`src/rtl/bram_prefetch_reader_if.sv`:
```
// Bus bundle between the prefetch reader, the BRAM FIFO controller and the op consumer.
// The master modport is the prefetch reader; the slave modport is its surroundings.
interface bram_prefetch_reader_if #(
    parameter int unsigned DATA_BITS = 64,
    parameter int unsigned DEPTH     = 4,
    parameter int unsigned LVL_BITS  = $clog2(DEPTH + 1)
);
    // BRAM FIFO controller side
    logic                 is_empty;
    logic                 bram_rdy;
    logic                 bram_done;
    logic [DATA_BITS-1:0] bram_data;
    logic                 bram_trigger;
    // Consumer side
    logic                 reader_rdy;
    logic                 reader_done;
    logic                 reader_trigger;
    logic [DATA_BITS-1:0] reader_data;
    // Status
    logic [LVL_BITS-1:0]  level;
    logic                 busy;

    modport master (
        input  is_empty, bram_rdy, bram_done, bram_data, reader_rdy, reader_done,
        output bram_trigger, reader_trigger, reader_data, level, busy
    );

    modport slave (
        output is_empty, bram_rdy, bram_done, bram_data, reader_rdy, reader_done,
        input  bram_trigger, reader_trigger, reader_data, level, busy
    );
endinterface

```
`src/rtl/bram_prefetch_reader.sv`:
```
// Prefetching BRAM reader: keeps up to DEPTH words queued ahead of the op consumer so that
// BRAM read latency overlaps op execution. One fetch FSM fills the queue (one request in
// flight at most), one dispatch FSM hands words to the consumer. Supports a synchronous
// flush and exposes queue occupancy and a busy flag.
module bram_prefetch_reader #(
    parameter int unsigned DATA_BITS = 64,
    parameter int unsigned DEPTH     = 4
) (
    input  logic                   clk,
    input  logic                   reset,
    input  logic                   clk_en,
    input  logic                   flush,
    bram_prefetch_reader_if.master bus
);
    localparam int unsigned LVL_BITS = $clog2(DEPTH + 1);
    localparam int unsigned PTR_BITS = $clog2(DEPTH);

    typedef enum logic {FIdle, FWait} fetch_state_e;
    typedef enum logic {DIdle, DBusy} disp_state_e;

    logic [DATA_BITS-1:0] mem_q [DEPTH];
    logic [PTR_BITS-1:0]  wr_ptr_q, wr_ptr_d;
    logic [PTR_BITS-1:0]  rd_ptr_q, rd_ptr_d;
    logic [LVL_BITS-1:0]  level_q, level_d;
    fetch_state_e         f_state_q, f_state_d;
    disp_state_e          d_state_q, d_state_d;
    logic                 drop_q, drop_d;
    logic                 bram_trig_q, bram_trig_d;
    logic                 rdr_trig_q, rdr_trig_d;
    logic [DATA_BITS-1:0] rdr_data_q, rdr_data_d;
    logic                 push, pop;

    // Fetch FSM: issue a read when there is room, accept the returning word unless dropped.
    // One request in flight means level < DEPTH at request time guarantees room on return.
    always_comb begin
        f_state_d   = f_state_q;
        drop_d      = drop_q;
        bram_trig_d = 1'b0;
        push        = 1'b0;
        unique case (f_state_q)
            FIdle: begin
                if (!flush && !bus.is_empty && bus.bram_rdy &&
                    (level_q < LVL_BITS'(DEPTH))) begin
                    bram_trig_d = 1'b1;
                    f_state_d   = FWait;
                end
            end
            FWait: begin
                if (bus.bram_done) begin
                    // A flush in the same cycle also discards the returning word
                    push      = !drop_q && !flush;
                    drop_d    = 1'b0;
                    f_state_d = FIdle;
                end else if (flush) begin
                    drop_d = 1'b1;
                end
            end
        endcase
    end

    // Dispatch FSM: hand the queue head to an idle consumer, then wait for it to finish.
    always_comb begin
        d_state_d  = d_state_q;
        rdr_trig_d = 1'b0;
        rdr_data_d = rdr_data_q;
        pop        = 1'b0;
        unique case (d_state_q)
            DIdle: begin
                if ((level_q != '0) && bus.reader_rdy) begin
                    pop        = 1'b1;
                    rdr_data_d = mem_q[rd_ptr_q];
                    rdr_trig_d = 1'b1;
                    d_state_d  = DBusy;
                end
            end
            DBusy: begin
                if (bus.reader_done) begin
                    d_state_d = DIdle;
                end
            end
        endcase
    end

    // Queue pointers and occupancy; flush empties the queue regardless of push/pop.
    always_comb begin
        wr_ptr_d = push ? wr_ptr_q + PTR_BITS'(1) : wr_ptr_q;
        rd_ptr_d = pop  ? rd_ptr_q + PTR_BITS'(1) : rd_ptr_q;
        level_d  = level_q + LVL_BITS'(push) - LVL_BITS'(pop);
        if (flush) begin
            wr_ptr_d = '0;
            rd_ptr_d = '0;
            level_d  = '0;
        end
    end

    // State registers; everything, including trigger pulses, holds while clk_en is low.
    always_ff @(posedge clk or negedge reset) begin
        if (!reset) begin
            wr_ptr_q    <= '0;
            rd_ptr_q    <= '0;
            level_q     <= '0;
            f_state_q   <= FIdle;
            d_state_q   <= DIdle;
            drop_q      <= 1'b0;
            bram_trig_q <= 1'b0;
            rdr_trig_q  <= 1'b0;
            rdr_data_q  <= '0;
        end else if (clk_en) begin
            wr_ptr_q    <= wr_ptr_d;
            rd_ptr_q    <= rd_ptr_d;
            level_q     <= level_d;
            f_state_q   <= f_state_d;
            d_state_q   <= d_state_d;
            drop_q      <= drop_d;
            bram_trig_q <= bram_trig_d;
            rdr_trig_q  <= rdr_trig_d;
            rdr_data_q  <= rdr_data_d;
        end
    end

    // Queue storage; contents are don't-care until written, so no reset.
    always_ff @(posedge clk) begin
        if (clk_en && push) begin
            mem_q[wr_ptr_q] <= bus.bram_data;
        end
    end

    assign bus.bram_trigger   = bram_trig_q;
    assign bus.reader_trigger = rdr_trig_q;
    assign bus.reader_data    = rdr_data_q;
    assign bus.level          = level_q;
    assign bus.busy           = (f_state_q == FWait) || (level_q != '0) || (d_state_q == DBusy);
endmodule
```
`src/flat_wrapper.sv`:
```
// flat-port wrapper written by rule: the top's interface ports become plain ports
module bram_prefetch_reader_flat 
#(
    parameter int unsigned DATA_BITS = 64,
    parameter int unsigned DEPTH     = 4
)
  (clk, reset, clk_en, flush, bus_is_empty, bus_bram_rdy, bus_bram_done, bus_bram_data, bus_reader_rdy, bus_reader_done, bus_bram_trigger, bus_reader_trigger, bus_reader_data, bus_level, bus_busy);
  bram_prefetch_reader_if #(.DATA_BITS(DATA_BITS), .DEPTH(DEPTH)) bus_i ();
  input  logic clk;
  input  logic reset;
  input  logic clk_en;
  input  logic flush;
  input wire logic [$bits(bus_i.is_empty)-1:0] bus_is_empty;
  input wire logic [$bits(bus_i.bram_rdy)-1:0] bus_bram_rdy;
  input wire logic [$bits(bus_i.bram_done)-1:0] bus_bram_done;
  input wire logic [$bits(bus_i.bram_data)-1:0] bus_bram_data;
  input wire logic [$bits(bus_i.reader_rdy)-1:0] bus_reader_rdy;
  input wire logic [$bits(bus_i.reader_done)-1:0] bus_reader_done;
  output wire logic [$bits(bus_i.bram_trigger)-1:0] bus_bram_trigger;
  output wire logic [$bits(bus_i.reader_trigger)-1:0] bus_reader_trigger;
  output wire logic [$bits(bus_i.reader_data)-1:0] bus_reader_data;
  output wire logic [$bits(bus_i.level)-1:0] bus_level;
  output wire logic [$bits(bus_i.busy)-1:0] bus_busy;
  assign bus_i.is_empty = bus_is_empty;
  assign bus_i.bram_rdy = bus_bram_rdy;
  assign bus_i.bram_done = bus_bram_done;
  assign bus_i.bram_data = bus_bram_data;
  assign bus_i.reader_rdy = bus_reader_rdy;
  assign bus_i.reader_done = bus_reader_done;
  assign bus_bram_trigger = bus_i.bram_trigger;
  assign bus_reader_trigger = bus_i.reader_trigger;
  assign bus_reader_data = bus_i.reader_data;
  assign bus_level = bus_i.level;
  assign bus_busy = bus_i.busy;
  bram_prefetch_reader #(.DATA_BITS(DATA_BITS), .DEPTH(DEPTH)) u_core (.clk(clk), .reset(reset), .clk_en(clk_en), .flush(flush), .bus(bus_i));
endmodule
```
`config.mk`:
```
export PLATFORM = ihp-sg13g2
export DESIGN_NAME = bram_prefetch_reader_flat
export DESIGN_NICKNAME = d
export VERILOG_FILES = /design/src/rtl/bram_prefetch_reader_if.sv /design/src/rtl/bram_prefetch_reader.sv /design/src/flat_wrapper.sv
export SDC_FILE = /design/constraint.sdc
export NUM_CORES = 1
export LEC_CHECK = 0
export BUFFER_PORTS_ARGS = -buffer_cell sg13g2_buf_2
export CAP_MARGIN = 20
export CORE_UTILIZATION = 58
export DETAILED_ROUTE_END_ITERATION = 16
export PLACE_DENSITY = 0.92
export SYNTH_ARGS = -nofsm -noshare
export SYNTH_HDL_FRONTEND = slang
export SYNTH_SLANG_ARGS = --single-unit
```
`constraint.sdc`:
```
create_clock -name clk -period 1.4 [get_ports clk]
set_input_delay 0.14 -clock clk [delete_from_list [all_inputs] [get_ports clk]]
set_output_delay 0.14 -clock clk [all_outputs]
set_load 0.01 [all_outputs]
```
==> out/metrics.csv, run 1 <==
stage,metric,value,unit
run_status,status,completed,
synth,netlist_top_cells_area,"dfrbpq_1 (62%), mux2_1 (22%), mux4_1 (9.3%)",
synth,synth_seq_cells,332,
clock_tree,clk_pin_slew,0.03,ns
sta,fin_worst_skew,0.00976,ns
worst_setup_path,r2r_end,u_core.mem_q[1][39]$_DFFE_PP_,
synth,synth_ff_type,dfrbpq_1,
cells_and_area,fillCellCount,1582,
cells_and_area,layout-drive-gt1-share,19.9,%
power_and_ir_drop,power.internal,24300,uW
floorplanning,die_h,247,um
sta,hold_viol_final,0,
power_and_ir_drop,worst_ir_drop_vdd,11.1,mV
route,wl_metal4,472,um
min_path,hold_end,u_core.mem_q[3][55]$_DFFE_PP_,
clock_tree,cts_root_buffer,buf_8,
grt,grt_pass1_wl,66400,um
cells_and_area,area_delta_synth_final,22.9,%
flow_run,maxCapViolations,0,
sta,fin_tns_setup,0,ns
route,drc,0,
floorplanning,die_area,0.0611,sq mm
sta,min_period_over_period,96.8,%
floorplanning,tap_cells,0,
synth,ys_seq_area_share,62.3,%
cells_and_area,num_antenna_cells,0,
cells_and_area,finalCoreUtilization,72.9,%
worst_setup_path,crit_start,u_core.f_state_q$_DFFE_PN0P_,
grt,grt_pass1_vias,8892,
grt,grt_util_all_layers,9.30,%
worst_setup_path,timing.rr.start,u_core.f_state_q$_DFFE_PN0P_,
synth,synth_top_area_share,62.3,%
sta,worstMarginPinSlew,0.252,ns
floorplanning,rows,55,
cells_and_area,final_cells,1353,
sta,layout_min_cycle_time,1.35,ns
sta,max_freq,738,MHz
route,routed.top_layer,Metal4,
placement,gp_congestion,0.496,
power_and_ir_drop,switching_share,18.0,%
worst_setup_path,worstSetupStartpointType,register,
cells_and_area,final_cell_area,0.0321,sq mm
worst_setup_path,reg2reg_depth,7,
cells_and_area,multi_input_area,0.00890,sq mm
clock_tree,cts_made_buffers,51,
placement,dp_hpwl,31900,um
route,antenna_left,0,
clock_tree,clock_sinks,332,
sta,setup_viol,0,
placement,place_inst,1292,
route,metal3_length,18200,um
min_path,whs_path_depth,2,
sta,finalMaxSlewViolations,0,
power_and_ir_drop,power.leakage,1.02,uW
power_and_ir_drop,p_per_area,924,mW/mm^2
clock_tree,cts-htree-levels,3,
floorplanning,die_w,247,um
synth,yosysMostFrequentCell,dfrbpq_1,
cells_and_area,seqCellArea,0.0163,sq mm
grt,grt_overflow,0,
worst_setup_path,path_class,reg2reg,
grt,antenna_found_initial,0,
floorplanning,pin_count,143,
worst_setup_path,cp.required,1.60,ns
power_and_ir_drop,combPwrFrac,19.4,%
clock_tree,cts_tree,built,
synth,synth_common_cells,"dfrbpq_1 (332), mux2_1 (323), mux4_1 (64)",
route,wirelength_metal2,24600,um
route,dr.pass1.iters,4,
min_path,hold_start,bus_bram_data[55],
sta,hold_ws,0.0324,ns
floorplanning,core_area,0.0440,sq mm
synth,synth_area_per_cell,31.1,sq um
worst_setup_path,critPathCaptureType,register,
worst_setup_path,crit_fanout,8,
min_path,hold_class,in2reg,
power_and_ir_drop,clockPowerShare,27.6,%
worst_setup_path,cp.arrival,1.55,ns
route,routed-via-count,7981,
placement,postPlaceCellArea,0.0296,sq mm
synth,syn_inst,840,
sta,maxSlewHeadroom,89.9,%
synth,ys_types,31,
route,wire_per_inst,32.0,um
synth,synth_top_area_cell,dfrbpq_1,
route,wirelength,43300,um
power_and_ir_drop,power_switching,5330,uW
floorplanning,start_util,59.3,%
route,drtIter0Drc,388,
power_and_ir_drop,pwr-share-seq,53.0,%
sta,drv_fanout,0,
grt,grt_max_degree,9,
cells_and_area,nNetsFinal,1421,
synth,syn-cell-area,0.0261,sq mm
clock_tree,clock_latency,0.32,ns
route,viasPerCell,5.90,
synth,yosysWarningCount,1,
placement,io_buffers,142,
clock_tree,clockBufferDepth,3,
worst_setup_path,regToRegSetupSlack,0.05,ns
## cell families after synthesis
group | after synthesis | synth area share [%]
XOR/XNOR | 4 | 0.222
buffers and inverters | 62 | 3.61
other | 1 | 0.0278
multiplexers | 387 | 31.8
flip-flops | 332 | 62.3
AO/OA/AOI/OAI | 14 | 0.570
AND/OR/NAND/NOR | 40 | 1.51
## metrics by stage
step	worst slack [ns]	total power, uW
2_1_floorplan	0.251	19800
3_3_place_gp	0.0603	21500
3_5_place_dp	-0.00943	21600
4_1_cts	0.0103	29800
5_1_grt	-0.0313	30500
6_report	0.0453	29700
## flip-flops by register name (all words and copies together), names as in the netlist
register / cells
u_core.mem_q: 256
u_core.bus.reader_data: 64
u_core.bus.level: 3
u_core.rd_ptr_q: 2
u_core.wr_ptr_q: 2
u_core.bus.bram_trigger: 1
u_core.bus.reader_trigger: 1
u_core.d_state_q: 1
u_core.drop_q: 1
u_core.f_state_q: 1
## worst max-delay path by stage
stage | to | slack (ns) | depth (start not counted)
finish | u_core.mem_q[1][39]$_DFFE_PP_ | 0.05 | 7
global route | u_core.mem_q[1][63]$_DFFE_PP_ | -0.03 | 6
CTS | u_core.bus.reader_data[11]$_DFFE_PN0P_ | 0.01 | 6
detailed placement | u_core.bus.reader_data[11]$_DFFE_PN0P_ | -0.009 | 7
global placement | u_core.mem_q[1][47]$_DFFE_PP_ | 0.06 | 7
floorplan | u_core.mem_q[0][10]$_DFFE_PP_ | 0.25 | 6
## critical path, cell delays in order (launching register included)
cell,delay [ns]
dfrbpq_1,0.18
nor2b_2,0.14
nand3_1,0.19
nor3_2,0.22
buf_2,0.13
buf_8,0.09
buf_2,0.12
mux2_1,0.17
## routing by layer
layer,vias up,track usage [%]
Metal5,-,0
Metal4,0,0
Metal3,85,14.1
Metal2,3669,24.1
Metal1,4227,-
## placed cells by master (no fill, tap or decap), types with 3 or more instances in the layout
master / n
dfrbpq_1: 332
mux2_1: 323
tiehi: 256
buf_2: 177
mux4_1: 64
buf_1: 50
buf_16: 49
buf_8: 31
nand2b_1: 10
buf_4: 7
nand2_1: 6
o21ai_1: 6
nand3_1: 5
inv_1: 4
a21o_1: 4
nand3b_1: 3
xnor2_1: 3
## timing repair
| action | in CTS | in global routing |
|---|---|---|
| hold buffers | 0 | 1 |
| endpoints found under the hold margin | 0 | 1 |
| setup buffers | 0 | 2 |
| setup endpoints to repair | 0 | 30 |
| resized for setup | 0 | 4 |
## power by group through the flow
stage | clock [uW] | sequential, uW | combinational [uW]
4_1_cts | 8230 | 15700 | 5800
3_5_place_dp | 0 | 15800 | 5760
6_report | 8180 | 15700 | 5750
3_3_place_gp | 0 | 15800 | 5660
5_1_grt | 8560 | 15900 | 6090
2_1_floorplan | 0 | 15800 | 3950
## area by class of cell
type | instances | share of cell area (%)
Clock inverter | 1 | 0.0339
Clock buffer | 57 | 7.45
Sequential cell | 332 | 50.7
Inverter | 4 | 0.0678
Timing Repair Buffer | 258 | 8.26
Multi-Input combinational cell | 445 | 27.7
Tie cell | 256 | 5.79
Note: power is estimated with default switching activity, not from simulation.
==> run 2, diff against run 1 <==
--- a/config.mk
+++ b/config.mk
@@ -7,9 +7,11 @@
 export LEC_CHECK = 0
 export BUFFER_PORTS_ARGS = -buffer_cell sg13g2_buf_2
 export CAP_MARGIN = 20
-export CORE_UTILIZATION = 58
+export CELL_PAD_IN_SITES_DETAIL_PLACEMENT = 1
+export CELL_PAD_IN_SITES_GLOBAL_PLACEMENT = 2
+export CORE_UTILIZATION = 41
 export DETAILED_ROUTE_END_ITERATION = 16
-export PLACE_DENSITY = 0.92
+export PLACE_DENSITY = 0.87
 export SYNTH_ARGS = -nofsm -noshare
 export SYNTH_HDL_FRONTEND = slang
 export SYNTH_SLANG_ARGS = --single-unit
==> constraint.sdc (replaced) <==
create_clock -name clk -period 1.1 [get_ports clk]
set_input_delay 0.11 -clock clk [delete_from_list [all_inputs] [get_ports clk]]
set_output_delay 0.11 -clock clk [all_outputs]
set_load 0.01 [all_outputs]
==> run 2 against run 1 <==
Against the previous run: the run now ends with negative setup slack unresolved; sequential power grew 27%; first-iteration DRC count shrank 22%; fmax grew 15%; worst hold slack gained 0.0056 ns; total power grew 29%; critical endpoint is now u_core.mem_q[0][44]$_DFFE_PP_; highest routed layer unchanged.
==> out/metrics.csv, run 2 (synthesized netlist as in run 1, its figures left out) <==
stage,metric,value,unit,change
grt,gr-usage-metal3,11.7,%,-2.5 points
clock_tree,clk_pin_slew,0.03,ns,about the same
sta,finalMaxSlewViolations,0,,unchanged
floorplanning,start_util,41.5,%,-18 points
sta,setup_ws,-0.0815,ns,-0.127 ns
route,routed-via-count,8281,,+3.8%
power_and_ir_drop,worst_ir_drop_vdd,26.0,mV,+130%
cells_and_area,final_cells,1459,,+7.8%
cells_and_area,largest_reg_flops,256,,unchanged
worst_setup_path,worstSetupStartpointType,register,,
floorplanning,die_w,287,um,+16%
floorplanning,core_area,0.0629,sq mm,+43%
cells_and_area,fillCellCount,3455,,+120%
route,wl_metal4,318,um,-33%
route,drtIter0Drc,301,,-22%
cells_and_area,final_common_cell,dfrbpq_1,,
placement,gp_congestion,0.491,,-0.95%
route,wirelength,48100,um,+11%
worst_setup_path,crit_path_top_delay_cell,dfrbpq_2,,
sta,fin_worst_skew,0.0112,ns,+0.00141 ns
sta,layout_min_cycle_time,1.18,ns,-0.173 ns
power_and_ir_drop,p_per_area,1100,mW/mm^2,+19%
worst_setup_path,cp.arrival,1.38,ns,-0.17 ns
route,antenna_left,0,,unchanged
clock_tree,cts_root_buffer,buf_8,,
floorplanning,die_area,0.0826,sq mm,+35%
cells_and_area,nNetsFinal,1527,,+7.5%
cells_and_area,finalCoreUtilization,55.3,%,-18 points
sta,rsz0062_at_grt,true,,
floorplanning,die_h,287,um,+16%
floorplanning,pin_count,143,,unchanged
route,wirelength_metal2,27700,um,+12%
sta,hold_viol_final,0,,unchanged
grt,grt_pass1_vias,9518,,+7.0%
run_status,violations,negative setup slack,,
clock_tree,cts_tree,built,,
clock_tree,cts-htree-levels,3,,unchanged
sta,drv_fanout,0,,unchanged
clock_tree,clockBufferDepth,3,,unchanged
grt,globalRoutemetal2Util,19.3,%,-4.8 points
placement,dp_hpwl,34900,um,+9.6%
sta,min_period_over_period,107,%,+11 points
min_path,hold_class,in2reg,,
placement,io_buffers,142,,unchanged
grt,top_usage_layer,Metal2,,
cells_and_area,area_delta_synth_final,33.1,%,
grt,gr-usage-metal4,0.0467,%,+0.047 points
route,viasPerCell,5.68,,-3.8%
cells_and_area,final_cell_mix,"dfrbpq_1 (330), mux2_1 (323), tiehi (256)",,
cells_and_area,top_register,u_core.mem_q,,
grt,grt_overflow,0,,unchanged
floorplanning,rows,66,,+20%
worst_setup_path,cp.required,1.29,ns,-0.31 ns
cells_and_area,layout-drive-gt1-share,22.1,%,+2.2 points
worst_setup_path,crit_fanout,8,,unchanged
power_and_ir_drop,power.leakage,1.95,uW,+90%
worst_setup_path,cpMostUsedCell,buf_16,,
flow_run,maxCapViolations,0,,unchanged
placement,place_inst,1320,,+2.2%
grt,grt_max_degree,9,,unchanged
sta,max_freq,846,MHz,+15%
route,drc,0,,unchanged
grt,grt_util_all_layers,7.57,%,-1.7 points
sta,hold_ws,0.0380,ns,+0.00560 ns
sta,setup_viol,252,,+252
power_and_ir_drop,p_total,38300,uW,+29%
worst_setup_path,cp_cell_sequence,nor2b_2 -> nand3_1 -> buf_4 -> nor3_2 -> buf_2 -> buf_16 -> buf_16 -> mux2_1,,
worst_setup_path,path_class,reg2reg,,
run_status,status,finished with violations,,
grt,antenna_found_initial,0,,unchanged
sta,worstMarginPinSlew,0.197,ns,-0.0556 ns
route,wire_per_inst,33.0,um,+3.1%
sta,fin_tns_setup,-10.60,ns,-10.60 ns
worst_setup_path,critPathCaptureType,register,,
clock_tree,cts_made_buffers,51,,unchanged
cells_and_area,num_antenna_cells,0,,unchanged
clock_tree,clock_latency,0.32,ns,about the same
worst_setup_path,max_stage_delay,0.18,ns,-0.04 ns
route,metal3_length,20100,um,+11%
sta,maxSlewHeadroom,92.2,%,+2.2 points
grt,grt_pass1_wl,72300,um,+8.9%
clock_tree,clock_sinks,332,,unchanged
floorplanning,tap_cells,0,,unchanged
route,dr.pass1.iters,6,,+2
==> run 2: changes by cell type in the layout (fill, tap and decap cells not counted), sizes merged <==
cell,delta
dlygate4sd3,+65
buf,+41
==> run 2: power breakdown <==
part           switching (uW)  internal (uW)
combinational            2670           5120
sequential                749          19300
clock                    3600           6910
==> run 2: what timing repair did <==
| item | in CTS | in global routing |
|---|---|---|
| setup buffers | 9 | 8 |
| resized for setup | 30 | 39 |
| pin swaps | 0 | 4 |
| hold buffers | 60 | 6 |
| endpoints found under the setup margin | 241 | 295 |
| endpoints found under the hold margin | 208 | 15 |
==> run 2: final cells by class <==
cell class / instances / area [sq um] / share of cell area, %
tie: 256 / 1860 / 5.34
sequential: 332 / 16300 / 46.8
timing repair buffer: 364 / 5310 / 15.3
multi-input combinational: 445 / 8910 / 25.6
clock buffer: 57 / 2390 / 6.87
clock inverter: 1 / 10.9 / 0.0313
inverter: 4 / 21.8 / 0.0626
==> run 2: worst max-delay path: cells and delay by family, from the launching register on <==
family | cells | cell delay [ns]
muxes | 1 | 0.16
and+or+nand+nor | 3 | 0.32
buffers and inverters | 4 | 0.40
DFF | 1 | 0.18
==> run 2: per-layer routing <==
metal / vias up / share of wire, %
Metal1: 4439 / -
Metal2: 3804 / 58
Metal3: 38 / 42
Metal4: 0 / 0.66
Metal5: - / 0
==> run 2: through the flow <==
| step | cell area (sq um) | worst slack (ns) |
|---|---|---|
| after floorplan | 28000 | -0.00800 |
| after global placement | 30400 | -0.105 |
| after detailed placement | 30400 | -0.144 |
| after CTS | 34200 | -0.114 |
| after global routing | 34800 | -0.185 |
| final | 34800 | -0.0815 |
==> run 2: worst paths after layout <==
path / start / endpoint / slack, ns / depth (start not counted)
setup / recovery: u_core.f_state_q$_DFFE_PN0P_ / u_core.mem_q[0][44]$_DFFE_PP_ / -0.08 / 8
hold / removal: bus_bram_data[14] / u_core.mem_q[1][14]$_DFFE_PP_ / 0.04 / 2
setup reg to reg: u_core.f_state_q$_DFFE_PN0P_ / u_core.mem_q[0][44]$_DFFE_PP_ / -0.08 / 8
hold reg to reg: u_core.bus.reader_trigger$_DFFE_PN0P_ / u_core.bus.reader_trigger$_DFFE_PN0P_ / 0.30 / 2
max in group asynchronous: reset / u_core.bus.reader_data[43]$_DFFE_PN0P_ / 0.62 / 3
min in group asynchronous: reset / u_core.bus.reader_data[3]$_DFFE_PN0P_ / 0.08 / 1
==> run 3, diff against run 2 <==
--- a/config.mk
+++ b/config.mk
@@ -9,8 +9,10 @@
 export CAP_MARGIN = 20
 export CELL_PAD_IN_SITES_DETAIL_PLACEMENT = 1
 export CELL_PAD_IN_SITES_GLOBAL_PLACEMENT = 2
+export CORE_ASPECT_RATIO = 0.5
 export CORE_UTILIZATION = 41
 export DETAILED_ROUTE_END_ITERATION = 16
+export GPL_TIMING_DRIVEN = 1
 export PLACE_DENSITY = 0.87
 export SYNTH_ARGS = -nofsm -noshare
 export SYNTH_HDL_FRONTEND = slang
==> run 3 against run 2 <==
Against the previous run: the run still ends with negative setup slack unresolved; clock skew decreased by 0.0032 ns; worst hold slack gained 0.012 ns; design area shrank 2.0%; global-route usage down 0.059 points; utilization down 0.34 points; fmax decreased by 4.0%; total power increased by 1.4%; setup slack lost 0.049 ns; register-to-register slack worse by 0.05 ns; non-clock buffer count down 74; critical endpoint is now u_core.mem_q[1][41]$_DFFE_PP_.
==> out/metrics.csv, run 3 (synthesized netlist as in run 1, its figures left out) <==
stage,metric,value,unit,change
power_and_ir_drop,power.internal,31800,uW,+1.5%
clock_tree,ctsHoldBuffers,0,,-100%
worst_setup_path,path_class,reg2reg,,
power_and_ir_drop,pwr-share-seq,51.5,%,-0.7 points
grt,gr-usage-metal4,0,%,-0.047 points
floorplanning,start_util,42.1,%,+0.57 points
power_and_ir_drop,combPwrFrac,19.6,%,-0.7 points
clock_tree,cts_made_buffers,51,,unchanged
worst_setup_path,worstSetupStartpointType,register,,
clock_tree,clock_sinks,332,,unchanged
route,drc,0,,unchanged
sta,setup_viol,255,,+1.2%
power_and_ir_drop,p_total,38900,uW,+1.4%
floorplanning,rows,46,,-30%
sta,min_period_over_period,112,%,+4.5 points
min_path,hold_end,u_core.mem_q[1][16]$_DFFE_PP_,,
worst_setup_path,cp.arrival,1.38,ns,about the same
grt,gr-usage-metal3,10.1,%,-1.6 points
power_and_ir_drop,switching_share,18.2,%,-0.099 points
clock_tree,clockBufferDepth,3,,unchanged
placement,gp_congestion,0.442,,-10%
route,viasPerCell,5.82,,+2.5%
grt,globalRoutemetal2Util,21.2,%,+1.9 points
cells_and_area,layout-drive-gt1-share,23.6,%,+1.5 points
grt,grt_pass1_vias,9362,,-1.6%
worst_setup_path,crit_fanout,8,,unchanged
route,wire_per_inst,34.8,um,+5.5%
sta,finalMaxSlewViolations,0,,unchanged
cells_and_area,top_register,u_core.mem_q,,
worst_setup_path,cp.required,1.25,ns,-0.04 ns
cells_and_area,finalCoreUtilization,55.0,%,-0.34 points
power_and_ir_drop,clockPowerShare,28.9,%,+1.5 points
cells_and_area,final_cells,1385,,-5.1%
floorplanning,pin_count,143,,unchanged
cells_and_area,area_delta_synth_final,30.5,%,
power_and_ir_drop,p_per_area,1140,mW/mm^2,+3.5%
sta,layout_min_cycle_time,1.23,ns,+0.0493 ns
cells_and_area,final_common_cell,dfrbpq_1,,
power_and_ir_drop,power.leakage,1.93,uW,-0.95%
clock_tree,cts-htree-levels,3,,unchanged
grt,top_usage_layer,Metal2,,
worst_setup_path,reg2reg_depth,8,,unchanged
worst_setup_path,regToRegSetupSlack,-0.13,ns,-0.05 ns
placement,dp_hpwl,35600,um,+1.9%
placement,pre_cts_ws,-0.170,ns,-0.0267 ns
route,dr.pass1.iters,4,,-2
grt,grt_overflow,0,,unchanged
run_status,status,finished with violations,,
route,wirelength,48200,um,+0.12%
run_status,violations,negative setup slack,,
grt,antenna_found_initial,0,,unchanged
floorplanning,tap_cells,0,,unchanged
floorplanning,die_area,0.0837,sq mm,+1.3%
placement,place_inst,1311,,-0.68%
cells_and_area,nNetsFinal,1453,,-4.8%
route,routed-via-count,8057,,-2.7%
clock_tree,cts_tree,built,,
sta,rsz0062_at_grt,true,,
sta,hold_viol_final,0,,unchanged
worst_setup_path,critPathCaptureType,register,,
sta,worstMarginPinSlew,0.258,ns,+0.0613 ns
route,antenna_left,0,,unchanged
flow_run,maxCapViolations,0,,unchanged
worst_setup_path,r2r_end,u_core.mem_q[1][41]$_DFFE_PP_,,
worst_setup_path,timing.rr.start,u_core.f_state_q$_DFFE_PN0P_,,
cells_and_area,largest_reg_flops,256,,unchanged
floorplanning,die_w,392,um,+36%
sta,hold_ws,0.0500,ns,+0.0119 ns
grt,grt_util_all_layers,7.52,%,-0.059 points
min_path,whs_path_depth,2,,unchanged
floorplanning,die_h,213,um,-26%
sta,maxSlewHeadroom,89.7,%,-2.4 points
floorplanning,core_area,0.0620,sq mm,-1.4%
sta,setup_ws,-0.131,ns,-0.0493 ns
clock_tree,cts_root_buffer,buf_16,,
sta,fin_worst_skew,0.00797,ns,-0.00320 ns
sta,max_freq,812,MHz,-4.0%
cells_and_area,num_antenna_cells,0,,unchanged
clock_tree,clock_latency,0.28,ns,-0.04 ns
sta,drv_fanout,0,,unchanged
power_and_ir_drop,worst_ir_drop_vdd,19.9,mV,-24%
grt,grt_max_degree,9,,unchanged
placement,io_buffers,142,,unchanged
cells_and_area,final_cell_mix,"dfrbpq_1 (330), mux2_1 (323), tiehi (256)",,
route,drtIter0Drc,247,,-18%
power_and_ir_drop,power_switching,7080,uW,+0.87%
min_path,hold_start,bus_bram_data[16],,
clock_tree,clk_pin_slew,0.03,ns,about the same
min_path,hold_class,in2reg,,
grt,grt_pass1_wl,73400,um,+1.4%
run 3: stage by stage:
stage	cell area [sq um]	setup TNS (ns)
after floorplan	28000	-0.160
after global placement	30200	-20.30
after detailed placement	30200	-24.37
after CTS	33900	-21.80
after global routing	34100	-45.08
final	34100	-20.42
run 3: worst max-delay path by stage:
| stage | start | endpoint | slack [ns] | depth (start not counted) |
|---|---|---|---|---|
| floorplan | u_core.rd_ptr_q[0]$_DFFE_PN0P_ | u_core.bus.reader_data[10]$_DFFE_PN0P_ | -0.008 | 4 |
| global placement | bus_bram_done | u_core.mem_q[2][2]$_DFFE_PP_ | -0.15 | 9 |
| detailed placement | bus_bram_done | u_core.mem_q[2][34]$_DFFE_PP_ | -0.17 | 9 |
| CTS | u_core.f_state_q$_DFFE_PN0P_ | u_core.mem_q[0][36]$_DFFE_PP_ | -0.14 | 7 |
| global route | u_core.f_state_q$_DFFE_PN0P_ | u_core.mem_q[1][45]$_DFFE_PP_ | -0.23 | 8 |
| finish | u_core.f_state_q$_DFFE_PN0P_ | u_core.mem_q[1][41]$_DFFE_PP_ | -0.13 | 8 |
run 3: repair_timing:
| item | in CTS | in global routing |
|---|---|---|
| pin swaps | 3 | 4 |
| gates resized for setup | 79 | 26 |
| setup endpoints to repair | 273 | 277 |
| setup buffers | 12 | 7 |
run 3: layer usage:
layer   vias to the layer above  share of wire, %  routed length, um
Metal1                     4288                 -                  -
Metal2                     3739                63              30600
Metal3                       30                36              17400
Metal4                        0              0.42                203
Metal5                        -                 0                  0
run 3: layout make-up:
type / count / area, sq um
fill: 3408 / 27900
sequential: 332 / 16300
multi-input combinational: 445 / 8920
timing repair buffer: 290 / 4420
clock buffer: 57 / 2590
tie: 256 / 1860
inverter: 4 / 23.6
clock inverter: 1 / 10.9
run 3: critical path, stage by stage, from the launching register on:
cell and delay (ns):
dfrbpq_2 0.18, nor2b_2 0.11, nand3_1 0.10, buf_4 0.10, nor3_2 0.13, buf_8 0.14, buf_16 0.10, buf_16 0.08
mux2_1 0.16
run 3: power by group through the flow:
| stage | combinational [uW] | clock [uW] | sequential [uW] |
|---|---|---|---|
| after floorplan | 5030 | 0 | 20100 |
| after global placement | 7580 | 0 | 20100 |
| after detailed placement | 7650 | 0 | 20100 |
| after CTS | 7700 | 11300 | 20000 |
| after global routing | 8090 | 11800 | 20200 |
| final | 7630 | 11200 | 20000 |
